--- src/rtl/gamepad_poller.sv ---
// Serial gamepad reader: drives latch/pulse to NUM_PADS pads in parallel (NES/SNES style)
// and presents a registered snapshot of every pad's buttons with a one-cycle valid strobe.
module gamepad_poller #(
    parameter int NUM_PADS        = 1,
    parameter int NUM_BITS        = 8,
    parameter int HALF_PERIOD     = 100,
    parameter int POLL_INTERVAL   = 550000,
    parameter int ACTIVE_LOW_DATA = 1
) (
    input  logic                         clock,
    input  logic                         reset,
    input  logic                         poll_now,
    input  logic [NUM_PADS-1:0]          data,
    output logic                         latch,
    output logic                         pulse,
    output logic [NUM_PADS*NUM_BITS-1:0] buttons,
    output logic                         valid,
    output logic                         busy
);

    localparam int POLL_LEN = 2 * HALF_PERIOD * NUM_BITS + 1;
    localparam int CNT_MAX  = (POLL_INTERVAL > POLL_LEN) ? POLL_INTERVAL : POLL_LEN;
    localparam int CNT_W    = $clog2(CNT_MAX + 1);
    localparam int PH_W     = $clog2(2 * HALF_PERIOD);
    localparam int BI_W     = $clog2(NUM_BITS);

    typedef enum logic [2:0] {
        IDLE,
        LATCH,
        PULSE_HI,
        PULSE_LO,
        DONE
    } state_t;

    state_t                      state_q, state_d;
    logic [CNT_W-1:0]            interval_q;
    logic [PH_W-1:0]             phase_q, phase_d;
    logic [BI_W-1:0]             bit_q, bit_d;
    logic                        pending_q;
    logic                        start, due, sample_en;
    logic [NUM_PADS-1:0]         data_p0, data_p1;
    logic [NUM_BITS-1:0]         shift_q [NUM_PADS];
    logic                        latch_q, pulse_q, busy_q, valid_q;
    logic [NUM_PADS*NUM_BITS-1:0] buttons_q;

    assign due     = (interval_q == CNT_W'(POLL_INTERVAL - 1));
    assign latch   = latch_q;
    assign pulse   = pulse_q;
    assign busy    = busy_q;
    assign valid   = valid_q;
    assign buttons = buttons_q;

    always_comb begin
        state_d   = state_q;
        phase_d   = phase_q + 1'b1;
        bit_d     = bit_q;
        start     = 1'b0;
        sample_en = 1'b0;
        case (state_q)
            IDLE: begin
                phase_d = '0;
                if (pending_q || due) begin
                    start   = 1'b1;
                    state_d = LATCH;
                end
            end
            LATCH: begin
                if (phase_q == PH_W'(2 * HALF_PERIOD - 1)) begin
                    sample_en = 1'b1;
                    state_d   = PULSE_HI;
                    phase_d   = '0;
                    bit_d     = BI_W'(1);
                end
            end
            PULSE_HI: begin
                if (phase_q == PH_W'(HALF_PERIOD - 1)) begin
                    sample_en = 1'b1;
                    state_d   = PULSE_LO;
                    phase_d   = '0;
                end
            end
            PULSE_LO: begin
                if (phase_q == PH_W'(HALF_PERIOD - 1)) begin
                    phase_d = '0;
                    if (bit_q == BI_W'(NUM_BITS - 1)) begin
                        state_d = DONE;
                    end else begin
                        bit_d   = bit_q + 1'b1;
                        state_d = PULSE_HI;
                    end
                end
            end
            DONE: begin
                // A request that arrived mid-poll chains straight into the next latch.
                phase_d = '0;
                if (pending_q || due) begin
                    start   = 1'b1;
                    state_d = LATCH;
                end else begin
                    state_d = IDLE;
                end
            end
            default: begin
                state_d = IDLE;
                phase_d = '0;
            end
        endcase
    end

    always_ff @(posedge clock or negedge reset) begin
        if (!reset) begin
            data_p0    <= '0;
            data_p1    <= '0;
            state_q    <= IDLE;
            phase_q    <= '0;
            bit_q      <= '0;
            interval_q <= '0;
            pending_q  <= 1'b0;
            latch_q    <= 1'b0;
            pulse_q    <= 1'b0;
            busy_q     <= 1'b0;
            valid_q    <= 1'b0;
            buttons_q  <= '0;
            for (int p = 0; p < NUM_PADS; p++) begin
                shift_q[p] <= '0;
            end
        end else begin
            // Two-flop synchroniser for the asynchronous pad data lines.
            data_p0    <= data;
            data_p1    <= data_p0;
            state_q    <= state_d;
            phase_q    <= phase_d;
            bit_q      <= bit_d;
            interval_q <= start ? '0 : interval_q + 1'b1;
            pending_q  <= start ? 1'b0 : (pending_q | poll_now | due);
            // Strobes are registered copies of the next state so the pad pins never glitch.
            latch_q    <= (state_d == LATCH);
            pulse_q    <= (state_d == PULSE_HI);
            busy_q     <= (state_d == LATCH) || (state_d == PULSE_HI) || (state_d == PULSE_LO);
            valid_q    <= (state_d == DONE);
            if (sample_en) begin
                for (int p = 0; p < NUM_PADS; p++) begin
                    shift_q[p] <= {data_p1[p], shift_q[p][NUM_BITS-1:1]};
                end
            end
            if (state_d == DONE) begin
                for (int p = 0; p < NUM_PADS; p++) begin
                    if (ACTIVE_LOW_DATA != 0) begin
                        buttons_q[p*NUM_BITS +: NUM_BITS] <= ~shift_q[p];
                    end else begin
                        buttons_q[p*NUM_BITS +: NUM_BITS] <= shift_q[p];
                    end
                end
            end
        end
    end

endmodule
--- config.mk ---
export PLATFORM = ihp-sg13g2
export DESIGN_NAME = gamepad_poller
export DESIGN_NICKNAME = d
export VERILOG_FILES = /design/src/rtl/gamepad_poller.sv
export SDC_FILE = /design/constraint.sdc
export NUM_CORES = 1
export LEC_CHECK = 0
export BUFFER_PORTS_ARGS = -buffer_cell sg13g2_buf_2
export CORE_UTILIZATION = 31
export CTS_CLUSTER_DIAMETER = 200
export DETAILED_ROUTE_END_ITERATION = 6
export GPL_TIMING_DRIVEN = 1
export HOLD_SLACK_MARGIN = 0.03
export PLACE_DENSITY = 0.58
export SLEW_MARGIN = 15
export SYNTH_ARGS = -nofsm -noshare
export SYNTH_HDL_FRONTEND = slang
export SYNTH_SLANG_ARGS = --single-unit
export TNS_END_PERCENT = 100
--- constraint.sdc ---
create_clock -name clock -period 1.6 [get_ports clock]
set_input_delay 0 -clock clock [delete_from_list [all_inputs] [get_ports clock]]
set_output_delay 0 -clock clock [all_outputs]
set_load 0.05 [all_outputs]
Word-level counts from Yosys, hierarchy flattened
Cells that the tools add are included.
{"block": "totals", "out_inout_bits": 12, "wordCells": 63, "inputBits": 4, "regBits": 57}
{"block": "op_classes", "n_reduce_logical": 8, "n_addsub": 3, "n_mux": 21, "eq_ne": 15, "bitwise": 3}
{"op": "two-way mux 3 bit", "count": 8}
{"op": "adder 20 x 1 -> 20 bit, second input constant", "count": 1}
{"op": "== test 20 bit, second input constant", "count": 1}
{"op": "two-way mux 20 bit", "count": 1}
{"op": "two-way mux 8 bit", "count": 2}
{"op": "case mux 8 bit (2 select lines)", "count": 1}
{"op": "case mux 3 bit (5 select lines)", "count": 1}
{"op": "== test 3 x 2 -> 1 bit, second input constant", "count": 4}
{"op": "== test 3 bit, second input constant", "count": 3}
{"op": "adder 8 x 1 -> 8 bit, second input constant", "count": 1}
{"op": "== test 8 x 7 -> 1 bit, second input constant", "count": 1}
{"op": "== test 8 bit, second input constant", "count": 1}
{"op": "inverter 8 bit", "count": 1}
{"op": "== test 3 x 1 -> 1 bit, second input constant", "count": 2}
{"op": "two-way mux 1 bit", "count": 6}
{"op": "inequality test 2 bit, second input constant", "count": 3}
{"op": "case mux 3 bit (2 select lines)", "count": 1}
{"op": "AND reduction 4 bit", "count": 1}
{"op": "OR reduction 2 bit", "count": 2}
{"op": "adder 3 x 1 -> 3 bit, second input constant", "count": 1}
{"op": "logical NOT 3 bit", "count": 1}
{"op": "logical OR 1 bit", "count": 3}
{"op": "bitwise OR 1 bit", "count": 2}
{"op": "case mux 1 bit (2 select lines)", "count": 1}
{"op": "nonzero test 2 bit", "count": 1}

Logic depth before layout (Yosys ltp)
Gate-level depths: netlist of the first run.
{"block": "depth", "depth_word": 7, "ltp_mapped": 8, "ltp_nobuf": 5}

Worst setup path after synthesis of the first run
OpenSTA, ideal clock, no wires.
{"block": "synth_timing", "kind": "register to register", "start": "register interval_q[0]", "end": "register interval_q[19]", "slack_ns": 0.388, "t_required_ns": 1.480, "stages_incl_launch_ff": 6, "arrival_time_ns": 1.092, "synth_period_minus_slack_ns": 1.212, "n_path_buf": 0, "path_cell_list": "dfrbpq_1 nand4_1 nor4_2 nand4_1 xor2_1 nor2_2"}
{"block": "synth_between", "elab_chain_cells": 5, "elab_cells_between_ends": 6}
{"element": "start, declared", "line_no": "36", "source": "logic [CNT_W-1:0] interval_q;"}
{"element": "start signal, assigned", "line_no": "134", "source": "interval_q <= start ? '0 : interval_q + 1'b1;"}
{"element": "parallel branches: the longest is 4 deep, another holds adder 20 x 1 -> 20 bit"}
{"element": "two-way mux 20 bit *", "line_no": "134"}
Mark *: on every way between the ends.
A chain may end at the register's enable or synchronous reset.

Worst setup path in the final report of the first run
{"block": "layout_timing", "start": "register phase_q[0]", "end": "register buttons_q[7] (netlist: buttons[7])"}
{"block": "layout_between", "elab_chain_cells": 4, "elab_cells_between_ends": 7}
{"element": "start, declared", "line_no": "37", "source": "logic [PH_W-1:0] phase_q, phase_d;"}
{"element": "start signal, assigned", "line_no": "132", "source": "phase_q <= phase_d;"}
{"element": "== test 8 x 7 -> 1 bit / == test 8 bit (equally long branches)", "line_no": "76, 83, 68"}
{"element": "two-way mux 3 bit (on tied branches)", "line_no": "83, 68, 76"}
{"element": "case mux 3 bit (5 select lines) *", "line_no": "59", "source": "case (state_q)"}
{"element": "== test 3 bit *", "line_no": "146", "source": "if (state_d == DONE) begin"}
{"element": "end signal, assigned by index", "line_no": "149", "source": "buttons_q[p*NUM_BITS +: NUM_BITS] <= ~shift_q[p];"}
{"element": "end signal, assigned by index", "line_no": "151", "source": "buttons_q[p*NUM_BITS +: NUM_BITS] <= shift_q[p];"}
{"element": "end, declared", "line_no": "44", "source": "logic [NUM_PADS*NUM_BITS-1:0] buttons_q;"}
Mark *: on every way between the ends. The rest lies on a longest branch, timed or not.

==> results of run 1 <==
[power by group]
group          switching [W]   total, W  internal (W)
logic              0.0000195  0.0000283    0.00000881
registers        0.000000306    0.00186       0.00186
clock network       0.000285   0.000493      0.000208
total               0.000305    0.00238       0.00207
[timing repair]
item / CTS / global route
setup endpoints to repair: 0 / 0
hold endpoints to repair: 5 / 0
hold buffers: 3 / 0
[critical path, stage by stage (launching register included)]
cell,delay (ns)
dfrbpq_1,0.22
nand2_1,0.13
nor4_2,0.31
nand4_1,0.34
buf_1,0.20
o21ai_1,0.11
[per-stage QoR]
stage          area (um^2)  hold WS, ns  util [%]
6_report              4953       0.2003     34.81
5_1_grt               4953       0.2013     34.81
4_1_cts               4953       0.1986     34.81
3_5_place_dp          4774      0.09481     33.55
3_3_place_gp          4774      0.09270     33.55
2_1_floorplan         4610      0.03223         -
[worst max-delay path by stage]
stage / from / to / slack (ns) / depth (start not counted)
floorplan: interval_q[0] / interval_q[19] / 0.39 / 5
global placement: phase_q[0] / buttons[7] / 0.15 / 5
global route: phase_q[0] / buttons[7] / 0.007 / 5
detailed placement: phase_q[0] / buttons[7] / 0.17 / 5
CTS: phase_q[0] / buttons[7] / 0.13 / 5
finish: phase_q[0] / buttons[7] / 0.16 / 5
[cell families (layout without fill, tap and decap cells)]
logic type	count (synthesis)	count (layout)	share of synthesized area (%)
AOI/OAI and AO/OA	20	20	4.250
xor gates and xnor gates	25	25	7.871
buffers and inverters	16	52	2.952
DFF	56	56	59.50
muxes	9	9	3.542
and+or+nand+nor	111	111	21.88
[final cells by class]
class | count | share of cell area (%)
Clock buffer | 9 | 2.637
Timing Repair Buffer | 33 | 5.934
Inverter | 10 | 1.099
Sequential cell | 56 | 55.38
Multi-Input combinational cell | 165 | 34.95
[metal layers]
metal	global-route usage, %	vias up	wire [um]	share of wire (%)
Metal4	0	0	58	0.92
Metal3	6.297	12	2807	45
Metal5	0	-	0	0
Metal1	-	927	-	-
Metal2	9.088	766	3415	54
[layout by cell type, fill, tap and decap left out, drive strengths merged, types with 3 or more instances in the layout]
master and count:
a21o 4, a21oi 7, and2 3, and3 3
buf 39, dfrbpq 56, dlygate4sd3 3, inv 10
mux2 9, nand2 22, nand2b 4, nand3 12
nand4 13, nor2 32, nor2b 5, nor3 6
nor4 7, o21ai 9, xnor2 10, xor2 15
[flip-flops by register name (all words and copies together) (netlist names)]
register    flops
interval_q     20
buttons         8
phase_q         8
shift_q         8
bit_q           3
state_q         3
busy            1
data_p0         1
data_p1         1
latch           1
pending_q       1
pulse           1
==> flow_metrics.tcl, run 1 <==
set metrics [dict create \
    ys_warn_count 1 \
    hpwl_um 4699 \
    vias 1705 \
    dpl.cell_count 261 \
    end_kind "flip-flop" \
    syn_nets 241 \
    fillCellCount 894 \
    cts_setup_buffers 0 \
    ant_nets 0 \
    numPortBuffers 15 \
    synth_area_leaders "dfrbpq_1, nor2_1, xor2_1" \
    syn_area_per_cell_um2 19.45 \
    cts.path.max_buffers 2 \
    max_freq_ghz 0.6948 \
    grt-ovfl-total 0 \
    place.gp.congestion 0.4415 \
    initial_core_util_pct 32.40 \
    yosys-top-cells-count "dfrbpq_1, nor2_1, nand2_1" \
    drv_fanout 0 \
    rr_worst_depth 5 \
    cts_tree "done" \
    post-route-period-util_pct 89.95 \
    yosys.area.top_type "dfrbpq_1" \
    layout.nets 279 \
    multi_input_area_mm2 0.001731 \
    synth_seq_cells 56 \
    drive_above_1_share_pct 10.62 \
    hold_viol 0 \
    die_area_mm2 0.02463 \
    area.sequential_mm2 0.002743 \
    cts_htree_levels 3 \
    worstSkewPairLatency_ns 0.24 \
    r2r-start "phase_q[0]" \
    grt_max_degree 9 \
    crit_arrival_ns 1.54 \
    min_path_cells 0 \
    cts.clk_slew.worst_paths_ns 0.05 \
    syn2layout_area_growth_pct 7.438 \
    min_from "data_p0" \
    synth_area_mm2 0.004610 \
    n_antenna_cell 0 \
    min_to "data_p1" \
    status "completed" \
    cp_max_fo 8 \
    synth_cell_types 27 \
    cts_resized 0 \
    grt_first_pass_wirelength_um 10600 \
    grt_setup_unrepaired "no" \
    die_height_um 157.0 \
    finalClockSkew_ns 0.004923 \
    routed_wl_um 6282 \
    first_global_vias 1844 \
    total_power_w 0.002378 \
    hold_path_class "flip-flop to flip-flop" \
    p_leak_nw 603.1 \
    synthDominantCellAreaShare_pct 59.50 \
    power_density_mw_per_mm2 480.1 \
    yosysMostFrequentCell "dfrbpq_1" \
    synth_ff_type "dfrbpq_1" \
    wl_per_cell_um 23.01 \
    slew_headroom_pct 83.18 \
    tightestPinTransition_ns 0.4217 \
    worst-endpoint-required_ns 1.70 \
    drt-initial-drc-count 75 \
    drv_slew 0 \
    ir_worst_vdd_mv 7.746 \
    stdcell_count 273 \
    root_buffer "buf_4" \
    ys_seq_area_share_pct 59.50 \
    crit_type "flip-flop to flip-flop" \
    setup_viol 0 \
    drc 0 \
    finalCriticalPeriod_ns 1.439 \
    n_tap_cell 0 \
    core_mm2 0.01423 \
    cts_num_sinks 56 \
    maxCapViolCount 0 \
    r2r_end "buttons[7]" \
    viasPerCell 6.245 \
    fin_setup_tns_ns 0 \
    start_kind "flip-flop" \
    track_usage_pct 3.775 \
    first_pass_iters 4 \
    rows 31 \
    regToRegSetupSlack_ns 0.16 \
    num_io_pins 16 \
    synth_cells 237 \
    die_w_um 157.0 \
    antenna_found_initial 0 \
    setup_slack_ns 0.1608 \
    numCtsBuffers 9 \
    post-place-ws_ns 0.1676 \
]
Note: power is estimated with default switching activity, not from simulation.
==> run 2: changes to the inputs <==
CORE_UTILIZATION = 50   (was 31)
PLACE_DENSITY = 0.81   (was 0.58)
==> run 2 against run 1 <==
Critical endpoint is now interval_q[6]; via count down 0.18%; highest routed layer unchanged; clock power down 0.8%; largest cell class unchanged; clock-buffer cell count unchanged; power down 0.16%; die area down 30%; worst setup slack worse by 0.013 ns.
==> flow_metrics.tcl, run 2 (synthesized netlist as in run 1, its figures left out) <==
set metrics [dict create \
    hold_path_class "flip-flop to flip-flop" \
    layout.nets 280 \
    final_cell_mix "dfrbpq_1, nor2_1, nand2_1" \
    viasPerCell 6.212 \
    first_global_vias 1787 \
    maxCapViolCount 0 \
    wl_metal2_um 3569 \
    fillCellCount 484 \
    finalCriticalPeriod_ns 1.452 \
    antenna_found_initial 0 \
    cts.path.max_buffers 2 \
    wl_metal3_um 2582 \
    cp_cell_sequence "nand4_1 > nor4_1 > a21oi_1 > nor2b_1 > buf_1 > nor2_1" \
    numPortBuffers 15 \
    worst-endpoint-required_ns 1.72 \
    max_freq_ghz 0.6886 \
    syn2layout_area_growth_pct 7.635 \
    cp.depth 6 \
    root_buffer "buf_4" \
    first_pass_iters 4 \
    cts_resized 0 \
    n_antenna_cell 0 \
    drive_above_1_share_pct 10.95 \
    top_register "interval_q" \
    grt_max_degree 9 \
    critPathLaunch "interval_q[5]" \
    power_density_mw_per_mm2 478.4 \
    slew_headroom_pct 81.73 \
    place.gp.congestion 0.4576 \
    ant_nets 0 \
    routed_wl_um 6176 \
    die_w_um 131.0 \
    cp_max_fo 7 \
    routed.top_layer "Metal4" \
    rr_worst_depth 6 \
    num_io_pins 16 \
    grt_first_pass_wirelength_um 10330 \
    wl_per_cell_um 22.54 \
    core_mm2 0.009027 \
    rows 25 \
    crit_type "flip-flop to flip-flop" \
    cts_htree_levels 3 \
    post-route-period-util_pct 90.77 \
    crit_family "simple AND/OR/NAND/NOR gates" \
    endpoint "interval_q[6]" \
    track_usage_pct 5.247 \
    initial_core_util_pct 51.08 \
    die_height_um 131.0 \
    fin_setup_tns_ns 0 \
    metal4_length_um 24 \
    cpMaxStageDelayCell "nor2b_1" \
    finalClockSkew_ns 0.007796 \
    end_kind "flip-flop" \
    regToRegSetupSlack_ns 0.15 \
    die_area_mm2 0.01717 \
    drt-initial-drc-count 90 \
    post-route-util_pct 54.97 \
    r2r_end "interval_q[6]" \
    critical_path_buf_inv_count 1 \
    grt_setup_unrepaired "no" \
    cts_num_sinks 56 \
    vias 1702 \
    hold_viol 0 \
    slowest_delay_ns 0.27 \
    n_tap_cell 0 \
    tightestPinTransition_ns 0.4582 \
    hpwl_um 4594 \
    start_kind "flip-flop" \
    numCtsBuffers 9 \
    p_leak_nw 276.9 \
    ir_worst_vdd_mv 2.429 \
    drc 0 \
    worstSkewPairLatency_ns 0.23 \
    crit_arrival_ns 1.57 \
    r2r-start "interval_q[5]" \
    drv_fanout 0 \
    status "completed" \
    drv_slew 0 \
    cts_tree "done" \
    largest_reg_flops 20 \
    layout_commonest_cell "dfrbpq_1" \
    setup_viol 0 \
    cts.clk_slew.worst_paths_ns 0.05 \
    grt-ovfl-total 0 \
]
-- run 2: how the worst min path moves through the flow --
| stage | depth (start not counted) | slack [ns] | endpoint | from |
|---|---|---|---|---|
| after floorplan | 0 | 0.03 | data_p0 | data |
| after global placement | 1 | 0.09 | data_p0 | data |
| after detailed placement | 1 | 0.1 | data_p0 | data |
| after CTS | 0 | 0.20 | data_p1 | data_p0 |
| after global routing | 0 | 0.20 | data_p1 | data_p0 |
| final | 0 | 0.20 | data_p1 | data_p0 |
-- run 2: stage by stage --
step / instance area [um^2] / power (W) / setup WS (ns) / hold slack, ns / cells
2_1_floorplan: 4610 / 0.001885 / 0.3882 / 0.03223 / 237
3_3_place_gp: 4783 / 0.001907 / 0.2885 / 0.09195 / 262
3_5_place_dp: 4783 / 0.001907 / 0.1877 / 0.09511 / 262
4_1_cts: 4962 / 0.002393 / 0.1471 / 0.1984 / 274
5_1_grt: 4962 / 0.002435 / 0.01855 / 0.2028 / 274
6_report: 4962 / 0.002374 / 0.1477 / 0.1972 / 274
-- run 2: timing repair --
item | in CTS | in global routing
hold buffers | 3 | 0
setup buffers | 0 | 0
endpoints found under the hold margin | 5 | 0
-- run 2: layout make-up --
| class | count | area [um^2] | area share, % |
|---|---|---|---|
| flip-flops and latches | 56 | 2743 | 55.28 |
| multi-input cells | 165 | 1731 | 34.88 |
| repair buffers | 34 | 303.0 | 6.106 |
| clock buffers | 9 | 130.6 | 2.633 |
| inverters | 10 | 54.43 | 1.097 |
-- run 2: worst reg2reg max path, stage by stage, from the launching register on --
cell and delay, ns:
dfrbpq_1 0.24, nand4_1 0.16, nor4_1 0.26, a21oi_1 0.14
nor2b_1 0.27, buf_1 0.20, nor2_1 0.07
-- run 2: power breakdown --
| group | internal (W) | switching (W) |
|---|---|---|
| Clock | 0.000208 | 0.000281 |
| Combinational | 0.00000916 | 0.0000191 |
| Sequential | 0.00186 | 0.000000242 |
-- run 2: routing by layer --
layer	up-vias	global-route usage, %
Metal3	6	8.097
Metal5	-	0
Metal1	925	-
Metal2	771	13.61
Metal4	0	0
==> run 3: changes to the inputs <==
CORE_MARGIN = 20   (was default)
==> run 3 against run 2 <==
Utilization increased by 2.4 points; routed wire length up 1.6%; clock power shrank 2%; hold slack better by 0.014 ns; via count up 1.4%; first-iteration DRC count decreased by 22%; clock-buffer cell count did not move; worst setup slack improved by 0.12 ns; maximum frequency up 9.4%; cell area increased by 0.11%; critical path depth stayed put; largest cell class unchanged.
==> flow_metrics.tcl, run 3 (synthesized netlist as in run 1, its figures left out) <==
set metrics [dict create \
    viasPerCell 6.276 \
    worst-endpoint-required_ns 1.73 \
    cts_htree_levels 3 \
    ir_worst_vdd_mv 3.320 \
    cts_num_sinks 56 \
    ant_nets 0 \
    numCtsBuffers 9 \
    grt_max_degree 9 \
    core_mm2 0.008666 \
    post-place-ws_ns 0.2890 \
    status "completed" \
    cts.path.max_buffers 2 \
    power_density_mw_per_mm2 475.8 \
    vias 1726 \
    worstSkewPairLatency_ns 0.24 \
    final_cell_mix "dfrbpq_1, nor2_1, nand2_1" \
    layout.nets 281 \
    crit_top_cell "nand4_1" \
    switching_share_pct 12.28 \
    rr_worst_depth 6 \
    fin_setup_tns_ns 0 \
    hpwl_um 4674 \
    initial_core_util_pct 53.20 \
    cts_resized 0 \
    finalCriticalPeriod_ns 1.328 \
    rows 24 \
    root_buffer "buf_4" \
    p_int_w 0.002073 \
    cp.depth 6 \
    routed_wl_um 6275 \
    total_power_w 0.002364 \
    postCtsHoldBufs 3 \
    grt_first_pass_wirelength_um 10200 \
    critical_path_buf_inv_count 1 \
    p_leak_nw 254.8 \
    wl_per_cell_um 22.82 \
    min_path_cells 0 \
    grt-ovfl-total 0 \
    drt-initial-drc-count 70 \
    top_register "interval_q" \
    hold_path_class "flip-flop to flip-flop" \
    cp_max_fo 6 \
    start_kind "flip-flop" \
    crit_arrival_ns 1.45 \
    first_pass_iters 4 \
    dpl.cell_count 263 \
    post-route-util_pct 57.33 \
    track_usage_pct 4.982 \
    n_tap_cell 0 \
    numPortBuffers 15 \
    hold_viol 0 \
    place.gp.congestion 0.4733 \
    num_io_pins 16 \
    setup_viol 0 \
    drv_fanout 0 \
    finalClockSkew_ns 0.01026 \
    drv_slew 0 \
    n_antenna_cell 0 \
    crit_family "simple AND/OR/NAND/NOR gates" \
    p_comb_share_pct 1.2 \
    post-route-period-util_pct 82.99 \
    slowest_delay_ns 0.26 \
    die_w_um 136.0 \
    stdcell_count 275 \
    maxCapViolCount 0 \
    cts_tree "done" \
    max_freq_ghz 0.7531 \
    grt_setup_unrepaired "no" \
    cpMaxStageDelayCell "nor4_2" \
    largest_reg_flops 20 \
    p_seq_share_pct 78.6 \
    tightestPinTransition_ns 0.2590 \
    cts_setup_buffers 0 \
    syn2layout_area_growth_pct 7.753 \
    end_kind "flip-flop" \
    die_height_um 136.0 \
    antenna_found_initial 0 \
    slew_headroom_pct 89.67 \
    cp_cell_sequence "nand4_1 > buf_1 > nor4_2 > nand4_1 > xor2_1 > nor2_2" \
    switching_power_w 0.0002901 \
    crit_type "flip-flop to flip-flop" \
    setup_slack_ns 0.2722 \
    pwr-share-clk_pct 20.2 \
    die_area_mm2 0.01850 \
    cts.clk_slew.worst_paths_ns 0.06 \
    first_global_vias 1740 \
    drive_above_1_share_pct 10.55 \
    drc 0 \
    layout_commonest_cell "dfrbpq_1" \
]
## run 3: cell count changes in the layout (fill, tap and decap cells not counted), sizes merged
| cell | change |
|---|---|
| buf | +1 |
## run 3: final cells by class
| cell class | instances | area (um^2) |
|---|---|---|
| inverters | 10 | 54.43 |
| flip-flops and latches | 56 | 2743 |
| clock buffers | 9 | 130.6 |
| multi-input cells | 165 | 1731 |
| fillers | 450 | 3698 |
| repair buffers | 35 | 308.4 |
## run 3: path summary, 6_finish.rpt
kind / start / to / slack, ns
max reg2reg: interval_q[0] / interval_q[19] / 0.27
min: data_p0 / data_p1 / 0.21
max in group asynchronous: reset / phase_q[2] / 0.71
min in group asynchronous: reset / interval_q[2] / 0.36
max: interval_q[0] / interval_q[19] / 0.27
min reg2reg: data_p0 / data_p1 / 0.21
## run 3: power groups by stage
stage | combinational, W | sequential [W] | clock, W
after floorplan | 0.000000260 | 0.00188 | 0
after global placement | 0.0000236 | 0.00188 | 0
after detailed placement | 0.0000243 | 0.00188 | 0
after CTS | 0.0000288 | 0.00186 | 0.000486
after global routing | 0.0000309 | 0.00185 | 0.000536
final | 0.0000282 | 0.00186 | 0.000478
## run 3: per-stage QoR
step,area (um^2),hold WS (ns)
floorplan,4610,0.03223
global placement,4788,0.09135
detailed placement,4788,0.09378
CTS,4968,0.2181
global route,4968,0.2052
finish,4968,0.2107
## run 3: routing by layer
layer | global-route usage (%) | up-vias | wire length, um
Metal4 | 0 | 0 | 47
Metal1 | - | 930 | -
Metal3 | 8.130 | 12 | 2669
Metal5 | 0 | - | 0
Metal2 | 12.27 | 784 | 3558
